<file path="config.mk">
export PLATFORM = asap7
export DESIGN_NAME = physical_tx_gearbox
export DESIGN_NICKNAME = d
export VERILOG_FILES = /design/src/rtl/physical_tx_gearbox.sv
export SDC_FILE = /design/constraint.sdc
export NUM_CORES = 1
export LEC_CHECK = 0
export BUFFER_PORTS_ARGS = -buffer_cell BUFx2_ASAP7_75t_R
export CAP_MARGIN = 10
export CORE_MARGIN = 1
export CORE_UTILIZATION = 55
export CORNER = TC
export DETAILED_ROUTE_END_ITERATION = 16
export GPL_TIMING_DRIVEN = 0
export PLACE_DENSITY_LB_ADDON = 0.2
export SLEW_MARGIN = 5
export SYNTH_ARGS = -nofsm -noshare
export SYNTH_HDL_FRONTEND = slang
export SYNTH_SLANG_ARGS = --single-unit
</file>
<file path="constraint.sdc">
# times in ps, capacitances in fF
create_clock -name i_clk_600 -period 480 [get_ports i_clk_600]
set_input_delay 48 -clock i_clk_600 [delete_from_list [all_inputs] [get_ports i_clk_600]]
set_output_delay 48 -clock i_clk_600 [all_outputs]
set_load 5 [all_outputs]
</file>
<file path="src/rtl/physical_tx_gearbox.sv">
// 8-bit to 2-bit DDR transmit gearbox feeding a data-lane ODDR (D1 = rising bit, D2 = falling bit).
// Sends TRAIN_WORD bursts after reset or on request, otherwise user data or IDLE_WORD filler.
`timescale 1ns/1ps

module physical_tx_gearbox #(
    parameter logic [7:0]  TRAIN_WORD = 8'hA5,
    parameter logic [7:0]  IDLE_WORD  = 8'hBC,
    parameter int unsigned TRAIN_LEN  = 64
) (
    input  logic       i_clk_600,
    input  logic       i_rst,
    input  logic [7:0] i_data,
    input  logic       i_valid,
    output logic       o_ready,
    input  logic       i_train,
    output logic       o_train_active,
    output logic       o_d1,
    output logic       o_d2
);

    localparam logic ST_TRAIN = 1'b0;
    localparam logic ST_DATA  = 1'b1;

    localparam logic [7:0] LAST_CNT = 8'(TRAIN_LEN - 1);

    logic       r_state;
    logic [1:0] r_phase;
    logic [7:0] r_cnt;
    logic       r_pend;
    logic [7:0] r_word;
    logic       r_d1;
    logic       r_d2;
    logic       r_train_active;

    logic       w_phase3;
    logic       w_start_train;
    logic       w_accept;

    assign w_phase3 = (r_phase == 2'd3);

    // NOTE: o_ready is combinational and gated by reset so a DATA phase-3 state left over
    // from before reset cannot signal an accept while reset is held.
    assign o_ready = !i_rst && (r_state == ST_DATA) && w_phase3 && !r_pend && !i_train;

    assign w_start_train = (r_state == ST_DATA) && w_phase3 && (r_pend || i_train);
    assign w_accept      = i_valid && o_ready;

    always_ff @(posedge i_clk_600) begin
        if (i_rst) begin
            r_state        <= ST_TRAIN;
            r_phase        <= 2'd0;
            r_cnt          <= 8'd0;
            r_pend         <= 1'b0;
            r_word         <= TRAIN_WORD;
            r_d1           <= 1'b0;
            r_d2           <= 1'b0;
            r_train_active <= 1'b1;
        end else begin
            r_phase <= r_phase + 2'd1;
            r_d1    <= r_word[{r_phase, 1'b0}];
            r_d2    <= r_word[{r_phase, 1'b1}];

            if (r_state == ST_TRAIN) begin
                // The word loaded at reset or burst start is training word #1, so the
                // burst ends on the load that follows word TRAIN_LEN.
                if (w_phase3) begin
                    r_cnt <= r_cnt + 8'd1;
                    if (r_cnt == LAST_CNT) begin
                        r_state        <= ST_DATA;
                        r_train_active <= 1'b0;
                        r_word         <= IDLE_WORD;
                    end else begin
                        r_word <= TRAIN_WORD;
                    end
                end
            end else begin
                if (w_start_train) begin
                    r_state        <= ST_TRAIN;
                    r_train_active <= 1'b1;
                    r_cnt          <= 8'd0;
                    r_pend         <= 1'b0;
                    r_word         <= TRAIN_WORD;
                end else begin
                    if (i_train) begin
                        r_pend <= 1'b1;
                    end
                    if (w_phase3) begin
                        r_word <= w_accept ? i_data : IDLE_WORD;
                    end
                end
            end
        end
    end

    assign o_d1           = r_d1;
    assign o_d2           = r_d2;
    assign o_train_active = r_train_active;

endmodule

</file>
Word level (Yosys, flattened, before mapping). Cells that the tools add are included.

Add/subtract/negate cells: 2. Magnitude comparators: 2. Equality and inequality tests: 3. Muxes and demuxes: 23. Reduce and logical (&&, ||, !) cells: 19.

Operators with widths (count): 8-bit two-way mux (8); 1-bit two-way mux (12); 8-bit by 1-bit adder with 8-bit output, second input constant (1); 8-bit by 6-bit == test with 1-bit output, second input constant (1); 3-bit by 4-bit < comparator with 1-bit output, second input constant (2); 2-bit nonzero test (4); 1-bit logical AND (7); 2-bit AND reduction (3); 5-bit two-way mux (1); 1-bit binary-select mux with 2-bit select (2); 1-bit logical NOT (3); 3-bit AND reduction (1); 2-bit by 1-bit adder with 2-bit output, second input constant (1); 2-bit == test, second input constant (1); 2-bit by 1-bit != test with 1-bit output, second input constant (1); 1-bit logical OR (1).

Bits in registers: 23. Input port bits: 12. Output and inout port bits: 4. Logic and storage cells: 57.

Logic depth before layout (Yosys ltp). Gate-level depths: netlist (run 1).

Depth in word-level cells: 10. Mapped depth: 6.

Worst setup path after synthesis (run 1). Ideal clock, no wire load.

Path type: register to output. Start point: register r_phase[0]. End point: output port o_ready. Data arrival time: 206.1 ps. Required time: 432.0 ps. Path slack: 225.9 ps. Stages on the path, launching flop included: 6. Path buffers: 2. Cells stage by stage: DFFHQNx1 > OR2x2 > BUFx6f > OR4x1 > BUFx6f > NOR2x1.

Word-level cells in the longest chain between the ends: 4.

Ends and longest elaborated chain: start, declared (line 27) `logic [1:0] r_phase;`; start signal, assigned (line 59) `r_phase <= r_phase + 2'd1;`; 2-bit == test (line 39) `assign w_phase3 = (r_phase == 2'd3);`; 1-bit logical AND (3 in a row) (line 43) `assign o_ready = !i_rst && (r_state == ST_DATA) && w_phase3 && !r_pend && !i_train;`; end, declared (line 14) `output logic o_ready,`.

Every way passes these cells.

Worst setup path in the final report (run 1). Same ends and word-level chain as after synthesis.

==> flow_summary.yaml, run 1 <==
outcome:
  status: "completed"
critical_path:
  slowest_stage: "DFFHQNx1_ASAP7_75t_R"
  worstPathCellList: "OR2x2, BUFx6f, OR4x1, BUFx6f, NOR2x1, BUFx2"
  worst_ep_arrival_time_ps: 288
  crit_required_ps: 432
  timing.critical_path.fanout_max: 9
  critPathMaxStageDelay_ps: 78
  critPathCaptureType: "output port"
  critical_path_class: "reg -> out"
  cpMostUsedCell: "BUFx6f_ASAP7_75t_R"
  startpoint_type: "flop"
clock_tree:
  cts_tree: "done"
  cts_buffers: 3
  post-cts-setup-buffers: 0
  numClockSinks: 23
  htree_levels: 1
  clock_latency_ps: 48
  clk_root_buffer_cell: "BUFx2_ASAP7_75t_R"
  post_cts_hold_buffer_count: 0
  post_cts_resize_count: 0
  buffer_depth_of_the_longest_clock_path: 2
  clk_transition_reported_paths_ps: 40
yosys:
  yosysUniqueCellTypes: 29
  synth-seq-area-share_pct: 40.5
  synth_area_um2: 16.6
  synth_warnings: 1
  postSynthRegisterBits: 23
  postSynth.asyncResetShare_pct: 0
  post_synth_inst_count: 128
  syn-num-nets: 140
  postSynthAreaPerCell_um2: 0.129
  most_common_flop_cell_mapped_by_yosys: "DFFHQNx1_ASAP7_75t_R"
layout:
  stdcell_area_um2: 19.2
  most_used_cells_in_the_layout_excluding_fill_and_tap_cells: "23 x INVx1_ASAP7_75t_R, 23 x DFFHQNx1_ASAP7_75t_R, 20 x BUFx2_ASAP7_75t_R, 11 x OA211x2_ASAP7_75t_R, 10 x AO21x1_ASAP7_75t_R"
  num-fill-cells: 157
  insertedDiodeCount: 0
  final_util_pct: 65.3
  synth_to_layout_area_growth_pct: 16.2
  layout.nets: 160
  layout-drive-gt1-share_pct: 35.4
floorplanning:
  dieHeight_um: 7.49
  chipWidth_um: 7.49
  floorplan.io_pins: 16
  core_area_um2: 29.5
  placementRows: 20
  die_area_um2: 56.1
  start_util_pct: 56.2
sta:
  timing.final.crit_share_pct: 70.1
  setup-tns-final_ps: 0
  finalMaxSlewViolations: 0
  final_critical_path_setup_slack_ps: 144
  timing.max_slew.rel_slack_pct: 81.8
  timing.final.crit_period_ps: 336
  grt_setup_unrepaired: "no"
  f_max_mhz: 2970
  report.final.setup_viol: 0
  skew_ps: 4.02
  timing_hold_violations_final: 0
  timing_worst_slew_pin_value_ps: 58.2
flow_run:
  max-cap-violations: 0
route:
  ant_nets: 0
  detailedRoute.firstIterationViolations: 34
  drt_pre_antenna_iters: 2
  ratio_of_routed_vias_to_standard_cells: 6.43
  totalWireLength_um: 267
  vias: 1202
  avgRoutedWirePerCell_um: 1.43
  number_of_drc_violations_after_detailed_routing: 0
worst_hold_path:
  hold_removal_path_class: "in -> reg"
grt:
  grt_max_degree: 14
  number_of_global_route_vias_before_repair: 1097
  gr-total-overflow: 0
  grtUsageTotal_pct: 5.91
  grt_first_pass_wirelength_um: 449
power_and_ir_drop:
  power_density_mw_per_mm2: 5440
  ir_worst_vdd_v: 0.00290
  leakage_power_total_uw: 0.0172
placed_design:
  post_dp_cell_area_um2: 18.8
  placement.setup.worst_slack_ps: 207
  finalWeightedCongestion: 0.510
  place.port_buffers: 15
  place_hpwl_um: 201
per-stage QoR:
stage          total power (uW)  instances  hold WS [ps]
2_1_floorplan              71.2        128          54.9
3_3_place_gp               74.3        183          66.1
3_5_place_dp               74.5        183          66.5
4_1_cts                     105        187          11.3
5_1_grt                     107        187          8.94
6_report                    105        187          11.5
metal layers:
layer	global-route usage (%)	vias up	routed length, um
M1	-	491	-
M2	14.7	664	121
M3	10.4	39	122
M4	2.32	8	19
M5	1.63	0	4
M6	0	0	0
M7	0	-	0
final timing paths:
path,startpoint,end,slack [ps],depth (start not counted)
max,r_phase[0],o_ready,144,6
min,i_data[6],r_word[6],11,2
max reg2reg,r_phase[0],r_word[0],220,6
min reg2reg,r_word[4],r_word[4],65,2
Yosys cell counts, types with 2 or more instances:
cell | n | area, um^2
AND2x2_ASAP7_75t_R | 5 | 0.437
AND3x1_ASAP7_75t_R | 4 | 0.350
AO21x1_ASAP7_75t_R | 10 | 0.875
AO221x1_ASAP7_75t_R | 2 | 0.292
AO22x1_ASAP7_75t_R | 2 | 0.262
AO32x1_ASAP7_75t_R | 4 | 0.467
BUFx2_ASAP7_75t_R | 2 | 0.146
BUFx6f_ASAP7_75t_R | 3 | 0.437
DFFHQNx1_ASAP7_75t_R | 23 | 6.71
INVx1_ASAP7_75t_R | 23 | 1.01
NAND2x1_ASAP7_75t_R | 7 | 0.612
NOR2x1_ASAP7_75t_R | 5 | 0.437
OA211x2_ASAP7_75t_R | 11 | 1.28
OA21x2_ASAP7_75t_R | 4 | 0.408
OA33x2_ASAP7_75t_R | 3 | 0.437
OAI21x1_ASAP7_75t_R | 2 | 0.233
OR3x1_ASAP7_75t_R | 4 | 0.350
OR4x1_ASAP7_75t_R | 3 | 0.306
critical path: cells and delay by family, from the launching register on:
kind	cells	cell delay, ps
flops	1	78
buf+inv	3	72
simple gates	3	86
logic make-up after synthesis:
| family | after synthesis | share of synthesized area, % |
|---|---|---|
| compound gates | 40 | 28.2 |
| xor+xnor | 1 | 0.968 |
| buf+inv | 30 | 10.8 |
| flops | 23 | 40.5 |
| simple gates | 34 | 19.5 |
cell type report:
class                      count  area (um^2)  area share [%]
buffer                         7        0.787            4.09
multi-input combinational     75         8.06            41.9
clock buffer                   4        0.423            2.20
timing repair buffer          15         1.09            5.68
tap                           40         1.17            6.06
sequential                    23         6.71            34.8
inverter                      23         1.01            5.23
state kept, by name, indices dropped and copies added, names as in the netlist:
| signal | count |
|---|---|
| r_cnt | 8 |
| r_word | 8 |
| o_d2 | 1 |
| r_phase | 2 |
| o_d1 | 1 |
| r_pend | 1 |
| r_state | 1 |
| o_train_active | 1 |
power breakdown:
part           switching [uW]  internal [uW]  leakage, uW  total (uW)
combinational            6.79           6.86       0.0117        13.7
sequential              0.843           57.5      0.00503        58.3
clock                    17.5           15.2     0.000512        32.7
total                    25.2           79.5       0.0172         105
Note: power is estimated with default switching activity, not from simulation.
==> run 2, diff against run 1 <==
--- a/config.mk
+++ b/config.mk
@@ -5,10 +5,11 @@
 export SDC_FILE = /design/constraint.sdc
 export NUM_CORES = 1
 export LEC_CHECK = 0
+export ABC_AREA = 1
 export BUFFER_PORTS_ARGS = -buffer_cell BUFx2_ASAP7_75t_R
 export CAP_MARGIN = 10
 export CORE_MARGIN = 1
-export CORE_UTILIZATION = 55
+export CORE_UTILIZATION = 51
 export CORNER = TC
 export DETAILED_ROUTE_END_ITERATION = 16
 export GPL_TIMING_DRIVEN = 0
==> constraint.sdc (replaced) <==
# times in ps, capacitances in fF
create_clock -name i_clk_600 -period 270 [get_ports i_clk_600]
set_input_delay 27 -clock i_clk_600 [delete_from_list [all_inputs] [get_ports i_clk_600]]
set_output_delay 27 -clock i_clk_600 [all_outputs]
set_load 5 [all_outputs]
==> flow_summary.yaml, run 2 <==
placed_design:
  place.port_buffers: 15
  placedCellCount: 189
  finalWeightedCongestion: 0.475
  placement.setup.worst_slack_ps: 41.3
  place_hpwl_um: 220
clock_tree:
  cts_buffers: 3
  buffer_depth_of_the_longest_clock_path: 2
  htree_levels: 1
  cts_tree: "done"
  clk_transition_reported_paths_ps: 41
  post-cts-setup-buffers: 0
  clock_latency_ps: 50
  clk_root_buffer_cell: "BUFx2_ASAP7_75t_R"
  numClockSinks: 23
sta:
  f_max_mhz: 3810
  report.final.setup_viol: 0
  timing.final.crit_share_pct: 97.2
  timing_hold_violations_final: 0
  timing.max_slew.rel_slack_pct: 81.0
  timing.final.crit_period_ps: 262
  setup-tns-final_ps: 0
  finalMaxSlewViolations: 0
  skew_ps: 4.09
  final_critical_path_setup_slack_ps: 7.62
  timing_worst_slew_pin_value_ps: 60.9
  grt_setup_unrepaired: "no"
floorplanning:
  placementRows: 21
  chipWidth_um: 7.82
  core_area_um2: 32.8
  die_area_um2: 61.1
  dieHeight_um: 7.82
  floorplan.io_pins: 16
  start_util_pct: 52.6
yosys:
  synth-seq-area-share_pct: 38.9
  syn-num-nets: 144
  postSynthAreaPerCell_um2: 0.131
  area_share_of_fa_ha_maj_cells_after_synthesis_pct: 0
  postSynth.asyncResetShare_pct: 0
  synth.largest_area_cell: "DFFHQNx1_ASAP7_75t_R"
  synth-xor-area-share_pct: 0
  yosys.area.top_type_share_pct: 38.9
  most_common_flop_cell_mapped_by_yosys: "DFFHQNx1_ASAP7_75t_R"
  share_of_the_synthesized_area_in_compound_gates_ao_oa_aoi_oai_pct: 28.0
  yosysUniqueCellTypes: 23
  post_synth_inst_count: 132
  postSynthRegisterBits: 23
  post_synth_main_area_contributors: "DFFHQNx1_ASAP7_75t_R 39%, AO21x1_ASAP7_75t_R 8.1%, NAND2x1_ASAP7_75t_R 7.1%"
  synth_warnings: 1
  synth_area_um2: 17.2
  synth.top_cells.by_count: "23 x DFFHQNx1_ASAP7_75t_R, 16 x AO21x1_ASAP7_75t_R, 14 x INVx1_ASAP7_75t_R, 14 x NAND2x1_ASAP7_75t_R, 10 x AOI21x1_ASAP7_75t_R"
  largest_family_of_logic_cells_by_synthesized_area: "compound AO/OA/AOI/OAI gates"
  synth_most_common_cell: "DFFHQNx1_ASAP7_75t_R"
  synth-simple-area-share_pct: 26.1
flow_run:
  max-cap-violations: 0
route:
  totalWireLength_um: 284
  avgRoutedWirePerCell_um: 1.42
  route.m4.wl_um: 16
  wirelength_m2_um: 118
  routed-wl-m3_um: 133
  drt_pre_antenna_iters: 2
  ant_nets: 0
  ratio_of_routed_vias_to_standard_cells: 5.96
  detailedRoute.firstIterationViolations: 9
  number_of_drc_violations_after_detailed_routing: 0
  vias: 1192
power_and_ir_drop:
  fin_total_pwr_uw: 186
  pwr-share-comb_pct: 11.9
  pint_uw: 139
  swShare_pct: 25.4
  power.share.sequential_pct: 56.0
  ir_worst_vdd_v: 0.00549
  clockPowerShare_pct: 32.1
  leakage_power_total_uw: 0.0179
  power_density_mw_per_mm2: 9060
  power.net_switching_uw: 47.2
layout:
  final-instance-count-excl-fill: 200
  layout.nets: 171
  most_used_cells_in_the_layout_excluding_fill_and_tap_cells: "26 x BUFx2_ASAP7_75t_R, 21 x DFFHQNx1_ASAP7_75t_R, 16 x AO21x1_ASAP7_75t_R, 14 x INVx1_ASAP7_75t_R, 14 x NAND2x1_ASAP7_75t_R"
  biggestRegsByFlops: "r_cnt x8, r_word x8, r_phase x2"
  layout.cells.most_common: "BUFx2_ASAP7_75t_R"
  insertedDiodeCount: 0
  layout-drive-gt1-share_pct: 38.6
  synth_to_layout_area_growth_pct: 19.0
critical_path:
  critPathCaptureType: "output port"
  worstRegToRegCells: 5
  timing.critical_path.fanout_max: 5
  rr_startpoint: "r_phase[0]"
  crit_required_ps: 243
  startpoint_type: "flop"
  endpoint: "o_ready"
  ff2ff_setup_slack_ps: 48
  worst_ep_arrival_time_ps: 235
  critical_path.startpoint: "r_state"
  critical_path_class: "reg -> out"
  timing.rr.end: "r_word[7]"
grt:
  grtUsageTotal_pct: 6.28
  grt_max_degree: 14
  number_of_global_route_vias_before_repair: 1225
  gr-total-overflow: 0
  grt_first_pass_wirelength_um: 486
worst_hold_path:
  hold_removal_path_class: "in -> reg"
outcome:
  status: "completed"
## run 2: cell families (layout without fill, tap and decap cells)
logic type	count (synthesis)	in the layout
flip-flops	23	23
AO/OA/AOI/OAI	45	45
AND/OR/NAND/NOR	42	42
buffers and inverters	22	48
## run 2: power by group through the flow
stage / Clock [uW] / Sequential, uW / Combinational, uW
after global placement: 0 / 109 / 20.3
after detailed placement: 0 / 109 / 20.6
final: 59.7 / 104 / 22.2
after floorplan: 0 / 108 / 15.0
after global routing: 62.7 / 104 / 23.4
after CTS: 59.4 / 104 / 22.4
## run 2: critical path: stages, from the launching register on
cell	delay (ps)
DFFHQNx2_ASAP7_75t_R	81
INVx4_ASAP7_75t_R	18
NAND3x2_ASAP7_75t_R	25
NOR2x2_ASAP7_75t_R	26
BUFx2_ASAP7_75t_R	34
## run 2: how the worst min path moves through the flow
stage               startpoint         to  slack (ps)  cells after the start
floorplan            i_data[0]  r_word[0]          36                      2
global placement     i_data[7]  r_word[7]          54                      2
detailed placement   i_data[2]  r_word[2]          54                      2
CTS                    i_valid  r_word[6]           2                      2
global route           i_valid  r_word[1]           1                      2
finish                 i_valid  r_word[6]           2                      2
## run 2: timing repair
action	CTS	global route
pin swaps	0	0
resized for setup	1	1
hold buffers	7	0
setup endpoints to repair	1	1
endpoints found under the hold margin	7	0
## run 2: metrics by stage
| step | area (um^2) | utilization (%) | hold WS, ps |
|---|---|---|---|
| finish | 20.5 | 62.7 | 2.32 |
| CTS | 20.5 | 62.6 | 2.09 |
| global route | 20.5 | 62.7 | 1.01 |
| floorplan | 17.2 | - | 35.6 |
| global placement | 19.6 | 59.7 | 54.0 |
| detailed placement | 19.6 | 59.7 | 54.2 |
## run 2: cell type report
class                   instances  area (um^2)
clock buffers                   4        0.423
repair buffers                 22         1.60
plain buffers                   2        0.219
multi-input cells              87         9.33
fillers                       184         12.2
well taps                      42         1.22
inverters                      20        0.991
flip-flops and latches         23         6.74
## run 2: per-layer routing
layer | up-vias | share of wire, % | track usage [%]
M5 | 0 | 5.3 | 2.81
M1 | 487 | - | -
M6 | 0 | 0 | 0
M3 | 44 | 47 | 12.5
M7 | - | 0 | 0
M4 | 14 | 5.6 | 1.74
M2 | 647 | 42 | 13.8
==> run 3, diff against run 2 <==
--- a/config.mk
+++ b/config.mk
@@ -5,10 +5,9 @@
 export SDC_FILE = /design/constraint.sdc
 export NUM_CORES = 1
 export LEC_CHECK = 0
-export ABC_AREA = 1
 export BUFFER_PORTS_ARGS = -buffer_cell BUFx2_ASAP7_75t_R
 export CAP_MARGIN = 10
-export CORE_MARGIN = 1
+export CORE_MARGIN = 0.75
 export CORE_UTILIZATION = 51
 export CORNER = TC
 export DETAILED_ROUTE_END_ITERATION = 16
==> flow_summary.yaml, run 3 (synthesized netlist as in run 1, its figures left out) <==
critical_path:
  cp.buffers_inverters: 3
  ff2ff_setup_slack_ps: 12
  cp.depth: 7
  path_delay_family: "simple AND/OR/NAND/NOR gates"
  critical_path_class: "reg -> reg"
  worst_ep_arrival_time_ps: 298
  cpMostUsedCell: "BUFx3_ASAP7_75t_R"
  critPathCaptureType: "flop"
  worstPathCellList: "BUFx3, BUFx4f, NOR2x2, AND2x2, BUFx3, AND5x1, AO21x1"
  timing.critical_path.fanout_max: 10
  crit_required_ps: 310
  startpoint_type: "flop"
  worstRegToRegCells: 7
  critPathMaxStageDelay_ps: 65
  slowest_stage: "DFFHQNx1_ASAP7_75t_R"
grt:
  grt_first_pass_wirelength_um: 483
  grtUsageTotal_pct: 7.45
  gr-total-overflow: 0
  grt_max_degree: 15
  number_of_global_route_vias_before_repair: 1176
floorplanning:
  placementRows: 20
  core_area_um2: 30.6
  die_area_um2: 51.8
  floorplan.io_pins: 16
  chipWidth_um: 7.20
  dieHeight_um: 7.20
  start_util_pct: 54.1
layout:
  final_util_pct: 65.8
  synth_to_layout_area_growth_pct: 21.6
  most_used_cells_in_the_layout_excluding_fill_and_tap_cells: "25 x BUFx2_ASAP7_75t_R, 23 x INVx1_ASAP7_75t_R, 23 x DFFHQNx1_ASAP7_75t_R, 11 x OA211x2_ASAP7_75t_R, 10 x AO21x1_ASAP7_75t_R"
  biggestRegsByFlops: "r_cnt x8, r_word x8, r_phase x2"
  insertedDiodeCount: 0
  layout.nets: 168
  layout.cells.most_common: "BUFx2_ASAP7_75t_R"
  layout-drive-gt1-share_pct: 39.4
sta:
  skew_ps: 5.32
  timing.max_slew.rel_slack_pct: 81.1
  timing_worst_slew_pin_value_ps: 60.3
  finalHoldWorstSlack_ps: 6.12
  finalMaxSlewViolations: 0
  report.final.setup_viol: 0
  timing.final.crit_period_ps: 258
  grt_setup_unrepaired: "no"
  f_max_mhz: 3880
  setup-tns-final_ps: 0
  timing_hold_violations_final: 0
  timing.final.crit_share_pct: 95.4
power_and_ir_drop:
  fin_total_pwr_uw: 212
  power_density_mw_per_mm2: 10500
  ir_worst_vdd_v: 0.00807
  leakage_power_total_uw: 0.0182
route:
  detailedRoute.firstIterationViolations: 66
  avgRoutedWirePerCell_um: 1.44
  ant_nets: 0
  drt_pre_antenna_iters: 4
  ratio_of_routed_vias_to_standard_cells: 6.09
  totalWireLength_um: 281
  number_of_drc_violations_after_detailed_routing: 0
  vias: 1188
clock_tree:
  numClockSinks: 23
  clock_latency_ps: 50
  clk_root_buffer_cell: "BUFx2_ASAP7_75t_R"
  htree_levels: 1
  buffer_depth_of_the_longest_clock_path: 2
  clk_transition_reported_paths_ps: 43
  cts_buffers: 3
  cts_tree: "done"
outcome:
  status: "completed"
placed_design:
  finalWeightedCongestion: 0.510
  place_hpwl_um: 203
  place.port_buffers: 15
worst_hold_path:
  hold_removal_path_class: "in -> reg"
  hold_path_depth: 3
flow_run:
  max-cap-violations: 0
-- run 3: tightest hold or removal path, delay by kind of cell --
| family | cells | cell delay [ps] |
|---|---|---|
| AO/OA/AOI/OAI | 1 | 18 |
| buffers and inverters | 2 | 32 |
-- run 3: per-layer routing --
metal	vias to the layer above	wire length, um	global-route usage (%)
M4	4	28	3.05
M6	0	0	0
M5	0	4	1.88
M2	606	110	16.5
M7	-	0	0
M1	507	-	-
M3	71	137	14.8
-- run 3: through the flow --
step                      area, um^2  setup WS [ps]  instances
final                           20.1           12.3        195
after floorplan                 16.6           22.8        128
after detailed placement        18.8           13.4        183
after global routing            20.1           4.04        195
after CTS                       20.0           3.19        192
after global placement          18.8           14.7        183
-- run 3: cell type report --
class / count / area [um^2]
clock buffers: 4 / 0.656
repair buffers: 25 / 1.90
multi-input cells: 75 / 8.21
flip-flops and latches: 23 / 6.71
inverters: 23 / 1.01
fillers: 174 / 10.5
well taps: 40 / 1.17
plain buffers: 5 / 0.496
-- run 3: final timing paths --
path | from | to
setup / recovery | r_phase[1] | r_cnt[5]
hold / removal | i_data[6] | r_word[6]
setup reg to reg | r_phase[1] | r_cnt[5]
hold reg to reg | r_word[4] | r_word[4]
-- run 3: power by group --
part / switching, uW / total, uW / internal [uW]
registers: 1.14 / 103 / 102
logic: 13.5 / 27.9 / 14.4
clock network: 32.5 / 80.7 / 48.1
-- run 3: repair_timing --
action	4_1_cts	5_1_grt
hold buffers	2	4
setup endpoints to repair	1	1
gates resized for setup	3	0
setup buffers	4	0
hold endpoints to repair	2	4
pin swaps	2	2
